`config.mk`:
```
export PLATFORM = ihp-sg13g2
export DESIGN_NAME = clk_prescaler_ctrl
export DESIGN_NICKNAME = d
export VERILOG_FILES = /design/src/rtl/clk_prescaler_ctrl.sv
export SDC_FILE = /design/constraint.sdc
export NUM_CORES = 1
export LEC_CHECK = 0
export ABC_CLOCK_PERIOD_IN_PS = 1600
export BUFFER_PORTS_ARGS = -buffer_cell sg13g2_buf_1
export CAP_MARGIN = 25
export CORE_ASPECT_RATIO = 1.1
export CORE_UTILIZATION = 50
export DETAILED_ROUTE_END_ITERATION = 10
export GPL_TIMING_DRIVEN = 0
export PLACE_DENSITY = 0.69
export SLEW_MARGIN = 20
export SYNTH_ARGS = -nofsm -noshare
export SYNTH_HDL_FRONTEND = slang
export SYNTH_SLANG_ARGS = --single-unit
```
`constraint.sdc`:
```
create_clock -name clk -period 1.6 [get_ports clk]
set_input_delay 0.32 -clock clk [delete_from_list [all_inputs] [get_ports clk]]
set_output_delay 0.32 -clock clk [all_outputs]
set_load 0.02 [all_outputs]
```
`src/rtl/clk_prescaler_ctrl.sv`:
```
// CPU clock prescaler sequencer: ROM-driven down-counter producing a tick
// and a divided clock, with run/halt, single-step and rate-change handshake.
module clk_prescaler_ctrl #(
    parameter int          CNT_W     = 24,
    parameter int          IDX_W     = 4,
    parameter int unsigned RESET_IDX = 15
) (
    input  logic             clk,
    input  logic             rst_n,
    input  logic             sel_valid,
    input  logic [IDX_W-1:0] sel_idx,
    output logic             sel_ready,
    output logic [IDX_W-1:0] rom_ad,
    input  logic [CNT_W-1:0] rom_dout,
    input  logic             run,
    input  logic             step,
    output logic             clk_en,
    output logic             clk_div,
    output logic [IDX_W-1:0] cur_idx
);

    typedef enum logic [1:0] {
        LOAD = 2'd0,
        RUN  = 2'd1,
        HALT = 2'd2
    } state_t;

    state_t           state, state_d;
    logic [CNT_W-1:0] cnt, cnt_d;
    logic [CNT_W-1:0] reload, reload_d;
    logic [IDX_W-1:0] cur_d;
    logic [IDX_W-1:0] pend_idx, pend_idx_d;
    logic             pend_vld, pend_vld_d;
    logic             en_d, div_d;
    logic             accept, have_req;
    logic [IDX_W-1:0] req_idx;

    assign sel_ready = (state != LOAD) && !pend_vld;
    assign accept    = sel_valid && sel_ready;
    assign rom_ad    = cur_idx;

    // A request accepted this very cycle counts as pending.
    assign have_req = pend_vld || accept;
    assign req_idx  = pend_vld ? pend_idx : sel_idx;

    always_comb begin
        state_d    = state;
        cnt_d      = cnt;
        reload_d   = reload;
        cur_d      = cur_idx;
        pend_idx_d = pend_idx;
        pend_vld_d = pend_vld;
        en_d       = 1'b0;
        div_d      = clk_div;

        if (accept) begin
            pend_idx_d = sel_idx;
            pend_vld_d = 1'b1;
        end

        unique case (state)
            LOAD: begin
                reload_d   = rom_dout;
                cnt_d      = rom_dout;
                pend_vld_d = 1'b0;
                state_d    = run ? RUN : HALT;
            end
            RUN: begin
                if (!run) begin
                    state_d = HALT;
                end else if (cnt != '0) begin
                    cnt_d = cnt - CNT_W'(1);
                end else begin
                    en_d  = 1'b1;
                    div_d = ~clk_div;
                    if (have_req) begin
                        cur_d   = req_idx;
                        state_d = LOAD;
                    end else begin
                        cnt_d = reload;
                    end
                end
            end
            HALT: begin
                if (have_req) begin
                    cur_d   = req_idx;
                    state_d = LOAD;
                end else if (step) begin
                    en_d  = 1'b1;
                    div_d = ~clk_div;
                    cnt_d = reload;
                end else if (run) begin
                    state_d = RUN;
                end
            end
            default: state_d = LOAD;
        endcase
    end

    always_ff @(posedge clk) begin
        if (!rst_n) begin
            state    <= LOAD;
            cnt      <= '0;
            reload   <= '0;
            cur_idx  <= IDX_W'(RESET_IDX);
            pend_idx <= '0;
            pend_vld <= 1'b0;
            clk_en   <= 1'b0;
            clk_div  <= 1'b0;
        end else begin
            state    <= state_d;
            cnt      <= cnt_d;
            reload   <= reload_d;
            cur_idx  <= cur_d;
            pend_idx <= pend_idx_d;
            pend_vld <= pend_vld_d;
            clk_en   <= en_d;
            clk_div  <= div_d;
        end
    end

endmodule

```
==> results of run 1 <==
==> cell type report <==
type	count	share of cell area, %
buffer	42	4.50
clock buffer	17	4.34
clock inverter	3	0.181
inverter	14	0.844
multi-input combinational	371	40.1
sequential	61	33.4
tie	61	4.90
timing repair buffer	126	11.8
==> registers in the layout, indices dropped and copies added, names as in the netlist <==
name / cells
clk_div: 1
clk_en: 1
cnt: 24
cur_idx: 4
pend_idx: 4
pend_vld: 1
reload: 24
state: 2
==> synthesized netlist by cell type (6+ instances only) <==
cell type,instances
and2_1,15
nand3_1,19
buf_4,8
nor2_1,30
a21o_1,7
buf_1,34
nor3_1,13
nand4_1,6
inv_1,14
o21ai_1,49
mux2_1,9
a21oi_1,64
a221oi_1,11
nor4_1,7
nor2b_1,8
dfrbpq_1,61
nand2_1,83
nand2b_1,14
==> cell families (layout without fill, tap and decap cells) <==
logic type | Yosys count | after routing | share of synthesized area, %
AO/OA/AOI/OAI | 138 | 138 | 19.2
other | 1 | 61 | 0.103
flip-flops | 61 | 61 | 42.3
multiplexers | 9 | 9 | 2.31
AND/OR/NAND/NOR | 215 | 215 | 26.5
XOR/XNOR | 9 | 9 | 1.85
buffers and inverters | 63 | 202 | 7.72
==> what timing repair did <==
item                                    in CTS  in global routing
resized for setup                           40                 27
setup buffers                               28                 36
endpoints found under the setup margin      26                 24
pin swaps                                   19                 21
==> worst paths after layout <==
| path | end | cells past startpoint | from | slack (ns) |
|---|---|---|---|---|
| max | cnt[19] | 12 | cnt[21] | 0.002 |
| min reg2reg | reload[1] | 2 | reload[1] | 0.30 |
| max reg2reg | cnt[19] | 12 | cnt[21] | 0.002 |
| min | reload[3] | 3 | rom_dout[3] | 0.17 |
==> routing by layer <==
| metal | vias up | share of wire (%) | global-route usage, % |
|---|---|---|---|
| Metal5 | - | 0.11 | 0 |
| Metal4 | 4 | 8.5 | 0.228 |
| Metal3 | 215 | 43 | 16.4 |
| Metal2 | 1818 | 48 | 24.4 |
| Metal1 | 2085 | - | - |
==> where the power goes <==
group          switching (uW)  internal [uW]
logic                     444            349
clock network             451            759
registers                75.7           2210
==> cell usage in the layout (no fill, tap or decap), types with 5 or more instances in the layout <==
master    count
a21oi_1      61
buf_1       144
nand2_2       8
nor4_2        7
mux2_1        9
inv_1        17
o21ai_1      49
nand2b_1     14
a221oi_1     11
buf_8        20
nand2_1      76
dfrbpq_2     14
and2_1       15
a21o_1        7
buf_2        10
tiehi        61
nand4_1       6
nor3_1       13
nor2b_1       8
a21oi_2       6
dfrbpq_1     47
nand3_1      19
xnor2_1       5
buf_4         8
nor2_1       26
==> critical path: cells and delay by family (launching register included) <==
kind | cells | cell delay [ns]
AOI/OAI and AO/OA | 2 | 0.21
buffers and inverters | 6 | 0.53
DFF | 1 | 0.20
and+or+nand+nor | 4 | 0.54
==> per-stage QoR <==
step / setup TNS (ns) / setup slack (ns) / total power (uW) / hold slack (ns)
4_1_cts: -0.105 / -0.0192 / 4260 / 0.152
3_3_place_gp: -0.284 / -0.0364 / 2890 / 0.287
2_1_floorplan: 0 / 0.105 / 2730 / 0.277
3_5_place_dp: -11.82 / -0.631 / 2940 / 0.288
5_1_grt: -1.09 / -0.123 / 4480 / 0.145
6_report: 0 / 0.00152 / 4290 / 0.167
==> flow_summary_export.csv, run 1 <==
group,metric,value,unit
sta,fmaxAchievable,0.626,GHz
cells_and_area,stdcell_count,695,
cells_and_area,nets,727,
sta,finalHoldViolCount,0,
place,placed_area,0.00803,sq mm
global_route,grt_overflow_total,0,
sta,period_share,99.9,%
logic_synthesis,yosys_most_used_dff,"dfrbpq_1",
floorplanning,num_tap_cells,0,
cells_and_area,ff_latch_area,0.00301,sq mm
clocking,clk_latency,0.34,ns
setup_path,start_kind,"flop",
floorplanning,fp.coreArea,0.0136,sq mm
routing,antenna_left,0,
floorplanning,die_width,148,um
global_route,grt_pass1_wl,26600,um
clocking,ctsHoldBuffers,0,
worst_hold_path,hold_class,"in2reg",
cells_and_area,final_area,0.00903,sq mm
clocking,clk_pin_slew,0.03,ns
clocking,clock_sinks,61,
global_route,grt_max_degree,17,
power,power-per-cell-area,475,mW/mm^2
routing,finalWirelength,17300,um
place,place_hpwl,12800,um
logic_synthesis,yosys_warnings,1,
setup_path,end_kind,"flop",
clocking,htree_levels,4,
run,maxCapViolCount,0,
cells_and_area,multi_input_area,0.00362,sq mm
clocking,cts_tree,"built",
cells_and_area,post-route-util,66.2,%
clocking,cts-root-buf,"buf_4",
setup_path,worstPathMaxFanout,5,
sta,setup_violations,0,
routing,vias,4122,
clocking,cts_buffers,17,
routing,wl_metal4,1470,um
sta,finalMaxSlewViolations,0,
logic_synthesis,ys_ff_latch,61,
routing,wl_per_cell,24.9,um
sta,finalCriticalPeriod,1.60,ns
outcome,status,"finished, violations left",
sta,fin_skew,0.00816,ns
logic_synthesis,syn_area,0.00707,sq mm
floorplanning,start_util,51.8,%
routing,drcViolationCount,0,
setup_path,critPathRequiredTime,1.83,ns
place,dp.cells,628,
power,leakagePower,0.329,uW
setup_path,cp_slowest_cell,"dfrbpq_2",
cells_and_area,fillers,733,
logic_synthesis,synth_top_area_share,42.3,%
routing,metal2_length,8320,um
logic_synthesis,ys_types,33,
sta,worst_pin_slew,0.263,ns
clocking,cts_buffer_depth,2,
floorplanning,ios,44,
logic_synthesis,synth_area_leaders,"dfrbpq_1 42%, nand2_1 8.5%, a21oi_1 8.2%",
floorplanning,dieArea,0.0237,sq mm
cells_and_area,drive_gt1_share,11.9,%
outcome,failed_checks,"max-fanout violations",
routing,viasPerCell,5.93,
power,peakVddDrop,7480,uV
place,numPortBuffers,42,
global_route,grt.total_usage,10.1,%
logic_synthesis,synth_area_per_cell,14.3,sq um
logic_synthesis,netlist.top_cell.by_area,"dfrbpq_1",
setup_path,path_cells,"nor3_2, nand4_1, buf_2, buf_8, nor4_2, buf_1, buf_1, buf_1, buf_2, a221oi_1, o21ai_1, nor2b_1",
global_route,antenna_found_initial,0,
routing,dr.pass1.iters,4,
cells_and_area,n_antenna_cell,0,
sta,slew-limit-headroom,89.5,%
setup_path,slowest_delay,0.20,ns
place,gp_congestion,0.470,
setup_path,arrival,1.82,ns
logic_synthesis,synth_cells,496,
sta,drv_fanout,1,
setup_path,cp_common_cell,"buf_1",
sta,rsz0062_at_grt,"true",
floorplanning,die_h,160,um
routing,routed-wl-metal3,7490,um
setup_path,crit_type,"reg2reg",
floorplanning,fp-row-count,32,
routing,initialDrtViolationCount,283,
global_route,grt_pass1_vias,4003,
cells_and_area,area_growth,27.7,%
logic_synthesis,synth_seq_area_share,42.3,%
No activity file was read; power rests on OpenSTA's default activity.
==> run 2: changes to the inputs <==
--- a/config.mk
+++ b/config.mk
@@ -5,6 +5,7 @@
 export SDC_FILE = /design/constraint.sdc
 export NUM_CORES = 1
 export LEC_CHECK = 0
+export ABC_AREA = 1
 export ABC_CLOCK_PERIOD_IN_PS = 1600
 export BUFFER_PORTS_ARGS = -buffer_cell sg13g2_buf_1
 export CAP_MARGIN = 25
==> flow_summary_export.csv, run 2 <==
group,metric,value,unit
power,peakVddDrop,8090,uV
sta,worst_pin_slew,0.322,ns
global_route,grt_overflow_total,0,
floorplanning,num_tap_cells,0,
cells_and_area,post-route-util,69.0,%
floorplanning,fp-row-count,32,
cells_and_area,drive_gt1_share,16.3,%
cells_and_area,mostFrequentLayoutCells,"130 x buf_1, 102 x nand2_1, 79 x inv_1",
sta,setup_tns,-7.24,ns
setup_path,crit_type,"reg2reg",
sta,setup_ws,-0.323,ns
global_route,antenna_found_initial,0,
power,total_power,4760,uW
sta,finalCriticalPeriod,1.92,ns
floorplanning,die_width,147,um
setup_path,rrSetupSlack,-0.32,ns
cells_and_area,top_regs,"cnt (24), reload (24)",
cells_and_area,final_common_cell,"buf_1",
floorplanning,start_util,51.3,%
outcome,failed_checks,"max-fanout violations, negative setup slack",
logic_synthesis,synth_common_cells,"146 x nand2_1, 76 x inv_1, 74 x a21oi_1, 62 x o21ai_1, 61 x dfrbpq_1",
place,placed_area,0.00784,sq mm
sta,period_share,120,%
clocking,clk_pin_slew,0.03,ns
logic_synthesis,synth_top_area_share,43.3,%
logic_synthesis,synth_seq_area_share,43.3,%
sta,fin_skew,0.00893,ns
logic_synthesis,ys_types,23,
cells_and_area,final_area,0.00930,sq mm
outcome,status,"finished, violations left",
global_route,grt_pass1_wl,26200,um
setup_path,r2r_cells,17,
cells_and_area,n_antenna_cell,0,
routing,drcViolationCount,0,
setup_path,start_kind,"flop",
clocking,cts_buffer_depth,2,
sta,slew-limit-headroom,87.2,%
setup_path,cp-endpoint,"cnt[16]",
setup_path,r2r_end,"cnt[16]",
sta,setup_violations,30,
logic_synthesis,yosys_most_used_dff,"dfrbpq_1",
global_route,grt_pass1_vias,4140,
worst_hold_path,hold_class,"in2reg",
routing,viasPerCell,5.50,
clocking,cts_buffers,17,
sta,drv_fanout,1,
clocking,clock_sinks,61,
floorplanning,ios,44,
cells_and_area,area_growth,34.6,%
clocking,cts-root-buf,"buf_4",
setup_path,critPathLaunch,"cnt[0]",
place,numPortBuffers,42,
clocking,htree_levels,4,
clocking,cts_tree,"built",
routing,finalWirelength,16200,um
place,gp_congestion,0.479,
power,leakagePower,0.320,uW
floorplanning,fp.coreArea,0.0135,sq mm
routing,dr.pass1.iters,5,
setup_path,r2r-start,"cnt[0]",
power,power-per-cell-area,512,mW/mm^2
cells_and_area,nets,770,
setup_path,arrival,2.15,ns
logic_synthesis,synth_cells,542,
routing,initialDrtViolationCount,300,
logic_synthesis,synth_area_leaders,"dfrbpq_1 43%, nand2_1 15%, a21oi_1 9.7%",
setup_path,path_cells,"nor2_2, nand4_1, buf_2, nor3_2, nand4_1, buf_4, nor3_2, buf_2, nand2_2, nor2_2, buf_8, buf_1, buf_8, nand2_1, a21oi_2, nand2_2, nor2b_1",
place,place_hpwl,11400,um
logic_synthesis,synth_area_per_cell,12.7,sq um
logic_synthesis,synthMostInstantiatedCell,"nand2_1",
sta,finalHoldViolCount,0,
logic_synthesis,syn_area,0.00691,sq mm
sta,rsz0062_at_grt,"true",
logic_synthesis,netlist.top_cell.by_area,"dfrbpq_1",
routing,antenna_left,0,
global_route,grt_max_degree,17,
setup_path,cp_slowest_cell,"dfrbpq_2",
run,maxCapViolCount,0,
floorplanning,dieArea,0.0233,sq mm
logic_synthesis,yosys_warnings,1,
setup_path,critPathRequiredTime,1.83,ns
setup_path,worstPathMaxFanout,3,
setup_path,end_kind,"flop",
sta,finalMaxSlewViolations,0,
routing,wl_per_cell,21.7,um
routing,vias,4123,
global_route,grt.total_usage,10.2,%
sta,whs,0.154,ns
clocking,clk_latency,0.34,ns
logic_synthesis,ys_ff_latch,61,
sta,fmaxAchievable,0.520,GHz
setup_path,slowest_delay,0.20,ns
floorplanning,die_h,158,um
## run 2: changes by cell type in the layout (fill, tap and decap cells not counted), sizes merged, moves of 10 or more
| cell | previous run | this run |
|---|---|---|
| inv | 17 | 81 |
| and2 | 15 | 0 |
| nor4 | 11 | 0 |
| nor3 | 15 | 4 |
| nor2b | 8 | 23 |
| nand2 | 84 | 149 |
| buf | 185 | 175 |
| a221oi | 11 | 0 |
| nand2b | 14 | 0 |
| o21ai | 49 | 62 |
## run 2: per-stage QoR
| stage | worst slack (ns) | cells |
|---|---|---|
| finish | -0.323 | 750 |
| global route | -0.432 | 750 |
| CTS | -0.278 | 750 |
| detailed placement | -1.02 | 670 |
| global placement | -0.432 | 644 |
| floorplan | -0.0669 | 602 |
## run 2: routing by layer
layer | routed length [um] | up-vias | global-route usage, % | part of all wire (%)
Metal1 | - | 2113 | - | -
Metal2 | 8410 | 1842 | 27.0 | 52
Metal3 | 6550 | 165 | 14.5 | 40
Metal4 | 1250 | 3 | 1.04 | 7.7
Metal5 | 32 | - | 0 | 0.20
## run 2: kinds of logic after synthesis
logic type | Yosys count | synth area share (%)
AOI/OAI and AO/OA | 141 | 18.6
buffers and inverters | 108 | 11.5
xor gates and xnor gates | 4 | 0.840
DFF | 61 | 43.3
and+or+nand+nor | 227 | 25.6
other | 1 | 0.105
## run 2: what timing repair did
action                                  CTS  global route
pin swaps                                19            16
gates resized for setup                  65            44
setup buffers                            51            10
hold buffers                              0             0
endpoints found under the setup margin   31            31
## run 2: worst min path at each step
stage                 from     endpoint  cells after the start
5_1_grt        rom_dout[1]    reload[1]                      3
6_report       rom_dout[0]    reload[0]                      3
4_1_cts        rom_dout[0]    reload[0]                      3
3_3_place_gp   pend_idx[3]  pend_idx[3]                      2
3_5_place_dp   pend_idx[3]  pend_idx[3]                      2
2_1_floorplan  pend_idx[3]  pend_idx[3]                      2
## run 2: layout make-up
class / count / area (sq um)
Multi-Input combinational cell: 372 / 3390
Sequential cell: 61 / 2990
Fill cell: 690 / 4170
Clock buffer: 29 / 479
Inverter: 78 / 428
Timing Repair Buffer: 117 / 1210
Tie cell: 61 / 443
Clock inverter: 3 / 16.3
Buffer: 29 / 345
## run 2: worst max-delay path, delay by kind of cell (launching register included)
| kind | cells | cell delay (ns) |
|---|---|---|
| buf+inv | 6 | 0.63 |
| flops | 1 | 0.20 |
| compound gates | 1 | 0.08 |
| simple gates | 10 | 0.91 |
## run 2: power breakdown
part / total [uW] / internal (uW) / switching [uW]
clock: 1320 / 842 / 480
sequential: 2370 / 2300 / 71.4
combinational: 1070 / 452 / 620
total: 4760 / 3590 / 1170
==> run 3: changes to the inputs <==
--- a/config.mk
+++ b/config.mk
@@ -6,7 +6,7 @@
 export NUM_CORES = 1
 export LEC_CHECK = 0
 export ABC_AREA = 1
-export ABC_CLOCK_PERIOD_IN_PS = 1600
+export ABC_CLOCK_PERIOD_IN_PS = 1900
 export BUFFER_PORTS_ARGS = -buffer_cell sg13g2_buf_1
 export CAP_MARGIN = 25
 export CORE_ASPECT_RATIO = 1.1
==> constraint.sdc (replaced) <==
create_clock -name clk -period 1.9 [get_ports clk]
set_input_delay 0.38 -clock clk [delete_from_list [all_inputs] [get_ports clk]]
set_output_delay 0.38 -clock clk [all_outputs]
set_load 0.02 [all_outputs]
==> flow_summary_export.csv, run 3 (synthesis results as in run 2) <==
group,metric,value,unit
outcome,status,"finished, violations left",
outcome,failed_checks,"max-fanout violations",
cells_and_area,mostFrequentLayoutCells,"135 x nand2_1, 101 x buf_1, 78 x inv_1",
clocking,cts_buffer_depth,2,
setup_path,worstPathMaxFanout,8,
cells_and_area,fillers,739,
cells_and_area,ff_latch_area,0.00299,sq mm
cells_and_area,drive_gt1_share,9.12,%
sta,period_share,96.1,%
setup_path,end_kind,"flop",
routing,finalWirelength,14800,um
power,power-per-cell-area,439,mW/mm^2
clocking,htree_levels,4,
routing,antenna_left,0,
sta,worst_pin_slew,0.263,ns
setup_path,critPathRequiredTime,2.12,ns
worst_hold_path,hold_class,"in2reg",
place,numPortBuffers,42,
place,dp.cells,670,
sta,finalCriticalPeriod,1.83,ns
place,place_hpwl,11200,um
cells_and_area,multi_input_area,0.00318,sq mm
floorplanning,ios,44,
run,maxCapViolCount,0,
routing,vias,3896,
worst_hold_path,hold_depth,3,
power,total_power,3800,uW
routing,dr.pass1.iters,4,
floorplanning,num_tap_cells,0,
floorplanning,dieArea,0.0233,sq mm
sta,drv_fanout,1,
setup_path,path_cells,"nor2_2, nand4_1, buf_2, nor3_2, nand4_1, buf_4, nor3_2, buf_2, nand4_1, nand2_2, nand2_2, nand2_2, buf_16, buf_16, buf_8, nand2_1, nand2_1, nor2_2",
sta,finalHoldViolCount,0,
cells_and_area,n_antenna_cell,0,
cells_and_area,nets,745,
sta,slew-limit-headroom,89.5,%
floorplanning,start_util,51.3,%
setup_path,r2r_cells,18,
global_route,grt_pass1_wl,23500,um
clocking,clk_latency,0.34,ns
floorplanning,fp.coreArea,0.0135,sq mm
global_route,antenna_found_initial,0,
power,leakagePower,0.344,uW
clocking,cts_tree,"built",
setup_path,arrival,2.05,ns
setup_path,start_kind,"flop",
global_route,grt_overflow_total,0,
routing,wl_per_cell,20.8,um
routing,initialDrtViolationCount,284,
floorplanning,die_width,147,um
clocking,cts_buffers,17,
sta,setup_violations,0,
setup_path,cp_slowest_cell,"dfrbpq_2",
clocking,clock_sinks,61,
cells_and_area,top_regs,"cnt (24), reload (24)",
global_route,grt_max_degree,17,
routing,drcViolationCount,0,
clocking,cts-root-buf,"buf_4",
cells_and_area,post-route-util,64.3,%
global_route,grt_pass1_vias,3786,
sta,fmaxAchievable,0.548,GHz
clocking,clk_pin_slew,0.03,ns
setup_path,slowest_delay,0.20,ns
routing,viasPerCell,5.46,
floorplanning,die_h,158,um
floorplanning,fp-row-count,32,
power,peakVddDrop,9060,uV
cells_and_area,area_growth,25.3,%
cells_and_area,final_common_cell,"nand2_1",
setup_path,crit_type,"reg2reg",
sta,fin_skew,0.00638,ns
sta,rsz0062_at_grt,"true",
place,gp_congestion,0.484,
global_route,grt.total_usage,9.19,%
cells_and_area,stdcell_count,713,
sta,finalMaxSlewViolations,0,
## run 3: cell types whose count changed in the layout (fill, tap and decap cells not counted), sizes merged
cell	delta
buf	-37
## run 3: power by group
group	switching [uW]	internal, uW
combinational	465	310
sequential	57.8	1940
clock	390	639
total	912	2880
## run 3: timing repair
| item | in CTS | in global routing |
|---|---|---|
| resized for setup | 17 | 28 |
| hold endpoints to repair | 0 | 0 |
| pin swaps | 6 | 11 |
| setup buffers | 15 | 9 |
| endpoints found under the setup margin | 30 | 29 |
| hold buffers | 0 | 0 |
## run 3: final timing paths
| kind | startpoint | end | slack, ns |
|---|---|---|---|
| max | cnt[0] | cnt[20] | 0.07 |
| min | rom_dout[0] | reload[0] | 0.21 |
| max reg2reg | cnt[0] | cnt[20] | 0.07 |
| min reg2reg | pend_idx[3] | pend_idx[3] | 0.30 |
## run 3: cell type report
class	count	share of cell area (%)
Clock inverter	3	0.189
Timing Repair Buffer	92	9.91
Multi-Input combinational cell	372	36.7
Inverter	78	4.97
Sequential cell	61	34.6
Tie cell	61	5.11
Buffer	29	3.98
Clock buffer	17	4.53
## run 3: critical path: cells and delay by family (launching register included)
kind	cells	cell delay, ns
buffers and inverters	6	0.55
flip-flops	1	0.20
AND/OR/NAND/NOR	12	0.97
## run 3: per-stage QoR
stage               setup TNS, ns  setup WS [ns]  area (sq um)  hold slack (ns)
floorplan                       0          0.216          7340            0.269
global placement            -4.15         -0.160          7650            0.282
detailed placement         -16.30         -0.737          7840            0.291
CTS                             0        0.00527          8430            0.206
global route               -0.711        -0.0496          8660            0.187
finish                          0         0.0748          8660            0.213
## run 3: layer usage
layer | GRT usage, % | wire length (um)
Metal3 | 13.6 | 6160
Metal2 | 23.9 | 7430
Metal5 | 0 | 37
Metal4 | 0.757 | 1190
